## src/rtl/max7219_spi_tx.sv

```systemverilog
// MAX7219 serial driver: sends the 5-word init sequence after reset, then on
// each start request streams 8 row words {addr 1..8, col} fetched from a font
// provider. Each word is 16 bits MSB first followed by a LOAD-high latch gap.
module max7219_spi_tx #(
  parameter int unsigned CLK_DIV   = 4,     // clk cycles per SCLK half-period, 1..255
  parameter logic [3:0]  INTENSITY = 4'h8   // brightness written to register 0x0A
) (
  input  logic       clk,
  input  logic       rst,
  input  logic       start,
  input  logic [7:0] col,
  output logic       enable,
  output logic       din,
  output logic       sclk,
  output logic       load,
  output logic       busy,
  output logic       done
);

  // INIT is a single setup cycle that loads init word 0; the init words
  // themselves shift through SHIFT/LATCH with init_q set, back to back.
  typedef enum logic [2:0] {INIT, IDLE, FETCH, SHIFT, LATCH} state_t;

  localparam logic [8:0] PH_LAST  = 9'(CLK_DIV - 1);
  localparam logic [8:0] LAT_LAST = 9'(2 * CLK_DIV - 1);

  state_t      state_q, state_d;
  logic [15:0] word_q,  word_d;   // shift register, bit 15 is on din
  logic [3:0]  bit_q,   bit_d;    // bits completed in the current word
  logic [8:0]  div_q,   div_d;    // cycles within a phase (or within LATCH)
  logic        ph_q,    ph_d;     // 0 = sclk low half, 1 = sclk high half
  logic [2:0]  idx_q,   idx_d;    // init word index or row index
  logic        init_q,  init_d;   // words in flight belong to the init sequence
  logic        done_q,  done_d;

  function automatic logic [15:0] init_word(input logic [2:0] i);
    case (i)
      3'd0:    init_word = 16'h0900;                 // decode mode: none
      3'd1:    init_word = {8'h0A, 4'h0, INTENSITY}; // intensity
      3'd2:    init_word = 16'h0B07;                 // scan limit: all 8 digits
      3'd3:    init_word = 16'h0C01;                 // leave shutdown
      default: init_word = 16'h0F00;                 // display test off
    endcase
  endfunction

  // state and datapath registers
  always_ff @(posedge clk) begin
    if (rst) begin
      state_q <= INIT;
      word_q  <= 16'h0000;
      bit_q   <= 4'd0;
      div_q   <= 9'd0;
      ph_q    <= 1'b0;
      idx_q   <= 3'd0;
      init_q  <= 1'b1;
      done_q  <= 1'b0;
    end else begin
      state_q <= state_d;
      word_q  <= word_d;
      bit_q   <= bit_d;
      div_q   <= div_d;
      ph_q    <= ph_d;
      idx_q   <= idx_d;
      init_q  <= init_d;
      done_q  <= done_d;
    end
  end

  // next-state and datapath update
  always_comb begin
    state_d = state_q;
    word_d  = word_q;
    bit_d   = bit_q;
    div_d   = div_q;
    ph_d    = ph_q;
    idx_d   = idx_q;
    init_d  = init_q;
    done_d  = 1'b0;
    case (state_q)
      INIT: begin
        word_d  = init_word(3'd0);
        idx_d   = 3'd0;
        init_d  = 1'b1;
        bit_d   = 4'd0;
        div_d   = 9'd0;
        ph_d    = 1'b0;
        state_d = SHIFT;
      end
      IDLE: begin
        if (start) begin
          idx_d   = 3'd0;
          state_d = FETCH;
        end
      end
      FETCH: begin
        // provider drives col this cycle; row address is 1-based
        word_d  = {4'h0, {1'b0, idx_q} + 4'd1, col};
        bit_d   = 4'd0;
        div_d   = 9'd0;
        ph_d    = 1'b0;
        state_d = SHIFT;
      end
      SHIFT: begin
        if (div_q == PH_LAST) begin
          div_d = 9'd0;
          if (!ph_q) begin
            ph_d = 1'b1;
          end else begin
            ph_d   = 1'b0;
            word_d = {word_q[14:0], 1'b0};
            bit_d  = bit_q + 4'd1;
            if (bit_q == 4'd15) state_d = LATCH;
          end
        end else begin
          div_d = div_q + 9'd1;
        end
      end
      LATCH: begin
        if (div_q == LAT_LAST) begin
          div_d = 9'd0;
          bit_d = 4'd0;
          ph_d  = 1'b0;
          if (init_q) begin
            if (idx_q == 3'd4) begin
              init_d  = 1'b0;
              state_d = IDLE;
            end else begin
              // next init word follows with no gap
              idx_d   = idx_q + 3'd1;
              word_d  = init_word(idx_q + 3'd1);
              state_d = SHIFT;
            end
          end else if (idx_q == 3'd7) begin
            done_d  = 1'b1;
            state_d = IDLE;
          end else begin
            idx_d   = idx_q + 3'd1;
            state_d = FETCH;
          end
        end else begin
          div_d = div_q + 9'd1;
        end
      end
      default: state_d = INIT;
    endcase
  end

  // outputs decode directly from registered state: load high and din low
  // everywhere except while a word is shifting
  assign sclk   = (state_q == SHIFT) && ph_q;
  assign load   = (state_q != SHIFT);
  assign din    = (state_q == SHIFT) && word_q[15];
  assign enable = (state_q == FETCH);
  assign busy   = (state_q != IDLE);
  assign done   = done_q;

endmodule
```

## config.mk

```make
export PLATFORM = asap7
export DESIGN_NAME = max7219_spi_tx
export DESIGN_NICKNAME = d
export VERILOG_FILES = /design/src/rtl/max7219_spi_tx.sv
export SDC_FILE = /design/constraint.sdc
export NUM_CORES = 1
export LEC_CHECK = 0
export BUFFER_PORTS_ARGS = -buffer_cell BUFx2_ASAP7_75t_R
export CORE_MARGIN = 0.75
export CORE_UTILIZATION = 25
export CORNER = BC
export DETAILED_ROUTE_END_ITERATION = 6
export SKIP_LAST_GASP = 1
export SLEW_MARGIN = 30
export SYNTH_ARGS = -nofsm -noshare
export SYNTH_HDL_FRONTEND = slang
export SYNTH_SLANG_ARGS = --single-unit
```

## constraint.sdc

```tcl
# times in ps, capacitances in fF
create_clock -name clk -period 205 [get_ports clk]
set_clock_uncertainty 15 [all_clocks]
set_input_delay 20.5 -clock clk [delete_from_list [all_inputs] [get_ports clk]]
set_output_delay 20.5 -clock clk [all_outputs]
set_load 5 [all_outputs]
```

==> metrics.txt, run 1 <==
run status=finished, violations left; failing checks=setup timing; M2 wire length=294 um; Core Footprint=124 um2; CTS Sinks=38; setup tns final=-14.3 ps; share of post-route cells with drive strength above 1=48.8%; commonest non-fill, non-tap cell in the layout=BUFx3; crit end category=flop; worst hold-check path type=in -> reg; synth warn=1; Total Routing Usage GR=5.05%; CP Max Fanout=6; Yosys reg bits=38; Arrival @ worst endpoint=237 ps; cts bufs inserted=5; Worst Max-Slew Pin Slew=48.0 ps; Fill cells=574; syn nets=256; Primary FF master, synth=DFFHQNx1; nets=338; register area share after synthesis=35.4%; site row count=41; vias in the first global route=2,367; max-cap viol count=0; mean post-synth cell area=0.128 um2; Max clock buf depth=2; Sequential Power Share=24.1%; Clock transition at path regs=20 ps; leak pwr=28.9 nW; highest-count cells in the layout ignoring fill and taps=BUFx3, DFFHQNx1, INVx1; Sw Share=39.6%; DR WL M4=30 um; Worst VDD drop=13.5 mV; r2r setup slk=-5 ps; Area Growth Syn to Fin=35.8%; global route total overflow=0; largest net degree at the start of global routing=15; ys async rst share=0%; Placer Congestion=0.499; P_sw=668 uW; H-tree levels=2; Setup-failing EPs final=10; dpl ws=-11.9 ps; Synth cell types=35; Power per Cell Area=39,600 mW/mm2; internal power=1.02 mW; Synth Instances=245; CTS tree=built; Core Util, Final=34.4%; clock latency on the worst-skew pair=43 ps; DRT Wirelength=661 um; via count=2,546; Mapped Area=31.3 um2; initial core utilization=25.3%; critical path type=reg -> reg; Routed Antenna Nets=0; Combinational Power Share=65.4%; Final min period=210 ps; IO Port Bufs=16; iteration count of the initial detailed-routing pass=3; Final Non-Filler Cells=410; I/O Pins=17; fin area=42.5 um2; Final Hold Fails=0; M3 routed WL=330 um; Post-DP HPWL=447 um; Die H=12.7 um; die width=12.7 um; Worst EP required=233 ps; root cell of the clock tree=BUFx4; clock power share=10.6%; DIE AREA=161 um2; Final WS setup=-4.64 ps; Setup crit start kind=flop; Vias per Instance=6.21; Rel. slew slack=85.0%; Fmax=4770 MHz; Final Max Tran Viols=0; fin crit share=102%; Hold WS=6.13 ps; Final Power=1.69 mW; Post-DP Area=37.6 um2; Placed Cells=370; ANT cells=0; Initial DRC Count=31; RSZ-0062 raised after global routing=true; routed len/inst=1.61 um; first-pass GRT wire length=1.08 mm; drt drc=0
## power groups by stage
stage                     Combinational (mW)  Sequential [mW]  Clock [mW]
final                                   1.10            0.405       0.178
after global routing                    1.14            0.407       0.189
after CTS                               1.05            0.405       0.182
after detailed placement               0.871            0.418           0
after global placement                 0.868            0.417           0
after floorplan                        0.694            0.416           0
## sequential cells by signal, summed over array words and instances (netlist names)
register	count
div_q	9
done	1
idx_q	3
word_q	16
init_q	1
bit_q	4
ph_q	1
state_q	3
## worst max-delay path: stages, from the launching register on
cell      delay (ps)
DFFHQNx2          48
BUFx6f            17
AND2x4            16
AO21x2            22
OA221x2           28
BUFx6f            18
AO21x1            15
OA211x2           26
## worst paths after layout
path                    from   endpoint  cells after the start
hold reg to reg    word_q[4]  word_q[4]                      1
setup / recovery  state_q[1]  word_q[3]                      7
setup reg to reg  state_q[1]  word_q[3]                      7
hold / removal        col[4]  word_q[4]                      5
## cell type report
type / count / area (um2) / area share [%]
clock buffers: 5 / 0.510 / 1.20
multi-input cells: 163 / 18.7 / 44.0
repair buffers: 89 / 8.15 / 19.2
inverters: 30 / 1.43 / 3.36
well taps: 82 / 2.39 / 5.62
flip-flops and latches: 38 / 11.1 / 26.1
clock inverters: 3 / 0.248 / 0.583
## logic make-up (layout without fill, tap and decap cells)
| group | after synthesis | after routing | synth area share [%] |
|---|---|---|---|
| xor+xnor | 5 | 5 | 2.56 |
| simple gates | 85 | 86 | 25.3 |
| compound gates | 71 | 72 | 27.8 |
| flops | 38 | 38 | 35.4 |
| buf+inv | 46 | 127 | 8.94 |
## cells in the mapped netlist, drive strengths merged (2+ instances only)
cell / n / area share (%)
AND4: 10 / 3.3
AND3: 12 / 3.4
AO21: 16 / 4.5
AO221: 4 / 1.9
OR3: 11 / 3.1
AO32: 4 / 1.5
OA211: 11 / 4.1
NAND2: 11 / 3.3
AOI211: 6 / 3.4
OR5: 2 / 0.75
DFFHQN: 38 / 35
OA21: 7 / 2.3
AOI22: 6 / 2.8
OR2: 6 / 1.7
XNOR2: 2 / 1.0
BUF: 16 / 4.5
NOR2: 11 / 3.1
AO22: 2 / 0.84
OR4: 7 / 2.3
AND5: 4 / 1.5
XOR2: 3 / 1.5
INV: 30 / 4.4
AND2: 11 / 3.1
OAI21: 7 / 2.6
AOI21: 3 / 1.1
## repair_timing
item,CTS,global route
cloned,3,0
pin swaps,6,17
hold endpoints to repair,11,0
setup endpoints to repair,15,28
setup buffers,11,8
hold buffers,11,0
gates resized for setup,24,14
## metal layers
layer  vias up  part of all wire [%]  GRT usage, %
M7           -                     0             0
M6           0                     0             0
M5           0                  0.76         0.748
M4          12                   4.5          1.31
M3          71                    50          9.94
M2        1408                    44          12.5
M1        1055                     -             -
Note: power is estimated with default switching activity, not from simulation.
==> run 2: changes to the inputs <==
--- a/config.mk
+++ b/config.mk
@@ -6,12 +6,12 @@
 export NUM_CORES = 1
 export LEC_CHECK = 0
 export BUFFER_PORTS_ARGS = -buffer_cell BUFx2_ASAP7_75t_R
+export CORE_ASPECT_RATIO = 0.7
 export CORE_MARGIN = 0.75
 export CORE_UTILIZATION = 25
 export CORNER = BC
 export DETAILED_ROUTE_END_ITERATION = 6
 export SKIP_LAST_GASP = 1
-export SLEW_MARGIN = 30
 export SYNTH_ARGS = -nofsm -noshare
 export SYNTH_HDL_FRONTEND = slang
 export SYNTH_SLANG_ARGS = --single-unit
==> run 2 against run 1 <==
  * The run still ends with setup timing unresolved
  * Sequential share of layout area is 0.26 points higher
  * Power fell by 2.1%
  * First-iteration DRC count up 150%
  * Count of clock-buffer cells in the layout rose by 1
  * Worst hold slack worse by 0.49 ps
  * Design area decreased by 0.99%
  * Via count rose by 3.5%
  * Sequential power barely moved
  * Combinational power decreased by 4%
  * Die area up 0.34%
  * Global-route usage up 0.10 points
  * Flip-flop and latch count did not move
  * Largest cell class unchanged
==> metrics.txt, run 2 (synthesis gave the netlist of run 1 again) <==
run status=finished, violations left; failing checks=setup timing; crit end category=output pin; dpl ws=-16.0 ps (-4.07 ps); commonest non-fill, non-tap cell in the layout=BUFx3; worst hold-check path type=in -> reg; CP dominant cell by count=BUFx6f; RSZ-0062 raised after global routing=true; cts bufs inserted=5 (unchanged); Core Footprint=122 um2 (-1.0%); number of buffers and inverters on the critical path=3 (+1); Combinational Power Share=64.5% (-0.9 points); die width=14.9 um (+17%); CP peak stage delay=50 ps (+2 ps); M2 wire length=324 um (+10%); Setup-failing EPs final=15 (+5); Setup crit start kind=flop; CP Max Fanout=6 (unchanged); fin crit share=102% (-0.24 points); Clock transition at path regs=19 ps (about the same); Max clock buf depth=2 (unchanged); highest-count cells in the layout ignoring fill and taps=BUFx3, DFFHQNx1, INVx1; leak pwr=29.3 nW (+1.3%); Worst Max-Slew Pin Slew=55.5 ps (+7.47 ps); max reg flops=16 (unchanged); drt drc=0 (unchanged); max-cap viol count=0 (unchanged); fin area=42.1 um2 (-0.99%); Routed Antenna Nets=0 (unchanged); initial core utilization=25.6% (+0.27 points); iteration count of the initial detailed-routing pass=4 (+1); share of post-route cells with drive strength above 1=47.7% (-1.1 points); Initial DRC Count=76 (+150%); I/O Pins=17 (unchanged); site row count=34 (-17%); CTS tree=built; global route total overflow=0 (unchanged); IO Port Bufs=16 (unchanged); CTS Sinks=38 (unchanged); Arrival @ worst endpoint=174 ps (-64 ps); Placer Congestion=0.563 (+13%); Hold WS=5.64 ps (-0.488 ps); M3 routed WL=291 um (-12%); cell family with most CP delay=flip-flops; Worst EP required=170 ps (-63 ps); Final Non-Filler Cells=397 (-3.2%); ANT cells=0 (unchanged); root cell of the clock tree=BUFx4; routed len/inst=1.73 um (+7.2%); Core Util, Final=34.4% (about the same); H-tree levels=2 (unchanged); DIE AREA=162 um2 (+0.34%); first-pass GRT wire length=1.09 mm (+0.37%); Reg with most FFs=word_q; Placed Cells=356 (-3.8%); Sw Share=39.4% (-0.19 points); Worst VDD drop=6.71 mV (-50%); via count=2,634 (+3.5%); clock latency on the worst-skew pair=43 ps (about the same); Final min period=209 ps (-0.482 ps); crit path cell chain=INVx2 -> AND3x4 -> BUFx6f -> AND2x4 -> BUFx6f; largest net degree at the start of global routing=15 (unchanged); P_sw=651 uW (-2.5%); critical path type=reg -> out; Area Growth Syn to Fin=34.5%; DRT Wirelength=686 um (+3.8%); setup tns final=-24.5 ps (-10.1 ps); nets=339 (+0.30%); Final Max Tran Viols=0 (unchanged); clock power share=10.9% (+0.3 points); Power per Cell Area=39,200 mW/mm2 (-1.1%); Post-DP HPWL=473 um (+5.7%); internal power=1000 uW (-1.8%); Final Power=1.65 mW (-2.1%); Fmax=4780 MHz (+0.23%); Final WS setup=-4.16 ps (+0.482 ps); Post-DP Area=37.1 um2 (-1.2%); Sequential Power Share=24.6% (+0.5 points); slowest CP cell=DFFHQNx2; DR WL M4=58 um (+93%); Vias per Instance=6.63 (+6.8%); Largest regs=word_q: 16 flops, div_q: 9 flops, bit_q: 4 flops; vias in the first global route=2,324 (-1.8%); Rel. slew slack=82.7% (-2.3 points); Total Routing Usage GR=5.15% (+0.10 points); Die H=10.9 um (-14%); Final Hold Fails=0 (unchanged)
[run 2: changes by cell type in the layout (fill, tap and decap cells not counted), moves of 2 or more]
cell	previous run	this run
AO21x1	14	16
AO21x2	2	0
NAND2x1	6	8
NAND2x2	6	4
[run 2: metal layers]
metal	GRT usage (%)	share of wire (%)
M7	0	0
M6	0	0
M5	1.31	1.7
M4	1.52	8.5
M3	8.52	42
M2	13.8	47
[run 2: worst paths after layout]
check | startpoint | endpoint | slack [ps] | cells after the start
setup / recovery | state_q[1] | din | -4 | 5
hold / removal | col[5] | word_q[5] | 6 | 5
setup reg to reg | state_q[1] | word_q[14] | -4 | 7
hold reg to reg | word_q[5] | word_q[5] | 25 | 1
[run 2: layout make-up]
class                   instances  area (um2)
well taps                      68        1.98
flip-flops and latches         38        11.1
clock inverters                 2       0.146
multi-input cells             163        18.6
inverters                      30        1.41
fillers                       553        80.4
clock buffers                   6       0.627
repair buffers                 90        8.27
[run 2: worst register-to-register path: stages, from the launching register on]
cell and delay, ps:
DFFHQNx2 50, INVx2 10, AND3x4 25, INVx6 7
OA221x2 35, BUFx3 20, NAND2x2 17, AO22x1 23
[run 2: power groups by stage]
stage                     Sequential (mW)  Clock, mW  Combinational [mW]
final                               0.406      0.179                1.06
after global routing                0.409      0.187                1.10
after CTS                           0.405      0.180                1.00
after detailed placement            0.416          0               0.880
after global placement              0.416          0               0.878
after floorplan                     0.416          0               0.694
[run 2: repair_timing]
action | 4_1_cts | 5_1_grt
endpoints found under the setup margin | 19 | 25
cloned | 2 | 0
pin swaps | 4 | 16
gates resized for setup | 21 | 11
hold buffers | 11 | 0
endpoints found under the hold margin | 12 | 0
setup buffers | 9 | 11
==> run 3: changes to the inputs <==
--- a/config.mk
+++ b/config.mk
@@ -12,6 +12,7 @@
 export CORNER = BC
 export DETAILED_ROUTE_END_ITERATION = 6
 export SKIP_LAST_GASP = 1
+export SLEW_MARGIN = 0
 export SYNTH_ARGS = -nofsm -noshare
 export SYNTH_HDL_FRONTEND = slang
 export SYNTH_SLANG_ARGS = --single-unit
==> constraint.sdc (replaced) <==
# times in ps, capacitances in fF
create_clock -name clk -period 230 [get_ports clk]
set_clock_uncertainty 15 [all_clocks]
set_input_delay 23 -clock clk [delete_from_list [all_inputs] [get_ports clk]]
set_output_delay 23 -clock clk [all_outputs]
set_load 5 [all_outputs]
==> run 3 against run 2 <==
  * The flow now finishes without violations
  * First-iteration DRC count is 2.6% lower
  * Via count is 8.4% lower
  * Clock power is 35% higher
  * Design area is 9.9% lower
  * Register-to-register slack better by 9 ps
  * Worst hold slack worse by 4.9 ps
  * Die area stayed put
  * Largest cell class unchanged
==> metrics.txt, run 3 (synthesis gave the netlist of run 1 again) <==
highest-count cells in the layout ignoring fill and taps=DFFHQNx1, BUFx3, INVx1; clock latency on the worst-skew pair=43 ps (about the same); worst hold-check path type=in -> reg; Final Max Tran Viols=0 (unchanged); M3 routed WL=268 um (-7.9%); Final Hold Fails=0 (unchanged); fin area=37.9 um2 (-9.9%); root cell of the clock tree=BUFx4; global route total overflow=0 (unchanged); drt drc=0 (unchanged); Setup-failing EPs final=0 (-15); Worst Setup SP=state_q[0]; cts bufs inserted=5 (unchanged); clock power share=18.0% (+7.1 points); DR WL M4=49 um (-16%); via count=2,412 (-8.4%); Final WS setup=5.79 ps (+9.95 ps); share of post-route cells with drive strength above 1=38.9% (-8.8 points); Die H=10.9 um (unchanged); dpl ws=6.91 ps (+22.9 ps); CP peak stage delay=44 ps (-7 ps); I/O Pins=17 (unchanged); critical path type=reg -> reg; CTS Sinks=38 (unchanged); M2 wire length=295 um (-9.0%); largest net degree at the start of global routing=18 (+3); RR Endpoint=word_q[3]; nets=303 (-11%); Post-DP HPWL=456 um (-3.6%); Rel. slew slack=76.9% (-5.8 points); Worst Max-Slew Pin Slew=74.0 ps (+18.5 ps); fin crit share=97.5%; commonest non-fill, non-tap cell in the layout=DFFHQNx1; CP Max Fanout=16 (+10); r2r setup slk=6 ps (+9 ps); run status=finished, final reports clean; RSZ-0062 raised after global routing=false; Arrival @ worst endpoint=246 ps (+72 ps); Clock transition at path regs=19 ps (about the same); Sequential Power Share=26.8% (+2.2 points); Vias per Instance=6.68 (+0.70%); IO Port Bufs=16 (unchanged); Combinational Power Share=55.3% (-9.2 points); path depth of the worst reg2reg path=6 (-1); Hold WS=0.720 ps (-4.92 ps); Placer Congestion=0.558 (-0.96%); Reg with most FFs=word_q; die width=14.9 um (unchanged); crit end category=flop; P_sw=518 uW (-20%); DIE AREA=162 um2 (unchanged); H-tree levels=2 (unchanged); CTS tree=built; Worst VDD drop=6.14 mV (-8.4%); Fill cells=564 (+2.0%); Worst EP required=251 ps (+82 ps); site row count=34 (unchanged); worst r2r src=state_q[0]; DRT Wirelength=623 um (-9.2%); max-cap viol count=0 (unchanged); internal power=828 uW (-17%); Routed Antenna Nets=0 (unchanged); Area Growth Syn to Fin=21.1%; Total Routing Usage GR=4.77% (-0.38 points); crit path cell chain=BUFx3 -> AND2x2 -> NAND2x1 -> OA221x2 -> NAND2x2 -> OA211x2; slowest CP cell=DFFHQNx1; crit path to=word_q[3]; first-pass GRT wire length=1.02 mm (-6.5%); iteration count of the initial detailed-routing pass=2 (-2); Power per Cell Area=35,500 mW/mm2 (-9.5%); Largest regs=word_q: 16 flops, div_q: 9 flops, bit_q: 4 flops; Initial DRC Count=74 (-2.6%); Sw Share=38.5% (-0.94 points); max reg flops=16 (unchanged); Fmax=4460 MHz; routed len/inst=1.73 um (-0.13%); Setup crit start kind=flop; Max clock buf depth=2 (unchanged); leak pwr=24.4 nW (-17%); Core Util, Final=31.0% (-3.4 points); Core Footprint=122 um2 (unchanged); ANT cells=0 (unchanged); Post-DP Area=35.5 um2 (-4.3%); initial core utilization=25.6% (unchanged); vias in the first global route=2,153 (-7.4%); Final min period=224 ps
[run 3: cell count changes in the layout (fill, tap and decap cells not counted), moves of 3 or more]
| cell | change |
|---|---|
| NAND2x2 | -3 |
| AND2x4 | -3 |
| AND2x2 | +3 |
| BUFx3 | -24 |
| BUFx6f | -10 |
[run 3: timing repair]
action | 4_1_cts | 5_1_grt
setup buffers | 1 | 4
hold buffers | 8 | 0
resized for setup | 4 | 1
hold endpoints to repair | 9 | 0
endpoints found under the setup margin | 2 | 3
[run 3: final cells by class]
type | instances | area [um2] | share of cell area [%]
Clock buffer | 8 | 1.30 | 3.42
Inverter | 30 | 1.41 | 3.73
Multi-Input combinational cell | 161 | 17.5 | 46.0
Sequential cell | 38 | 11.1 | 29.3
Tap cell | 68 | 1.98 | 5.23
Timing Repair Buffer | 56 | 4.67 | 12.3
[run 3: power groups by stage]
stage	clock [mW]	sequential, mW	combinational, mW
floorplan	0	0.370	0.615
global placement	0	0.372	0.708
detailed placement	0	0.372	0.710
CTS	0.243	0.360	0.727
global route	0.250	0.362	0.776
finish	0.242	0.360	0.744
[run 3: stage by stage]
step / instances / power [mW] / setup TNS, ps
floorplan: 245 / 0.986 / -1.03
global placement: 340 / 1.08 / 0
detailed placement: 340 / 1.08 / 0
CTS: 357 / 1.33 / 0
global route: 361 / 1.39 / 0
finish: 361 / 1.35 / 0
[run 3: worst min-delay path by stage]
stage | start | end | slack, ps | depth (start not counted)
finish | col[2] | word_q[2] | 0.7 | 4
global route | col[2] | word_q[2] | 0.1 | 4
CTS | col[2] | word_q[2] | 0.9 | 4
detailed placement | word_q[2] | word_q[2] | 25 | 1
global placement | word_q[4] | word_q[4] | 25 | 1
floorplan | word_q[4] | word_q[4] | 24 | 1
[run 3: metal layers]
layer	global-route usage [%]	part of all wire (%)	up-vias
M7	0	0	-
M6	0	0	0
M5	0.948	1.6	0
M4	1.79	7.9	16
M3	7.99	43	119
M2	12.6	47	1297
M1	-	-	980
[run 3: critical path: cells and delay by family, from the launching register on]
family                 cells  cell delay [ps]
AND/OR/NAND/NOR            3               68
AO/OA/AOI/OAI              2               67
flip-flops                 1               44
buffers and inverters      1               18
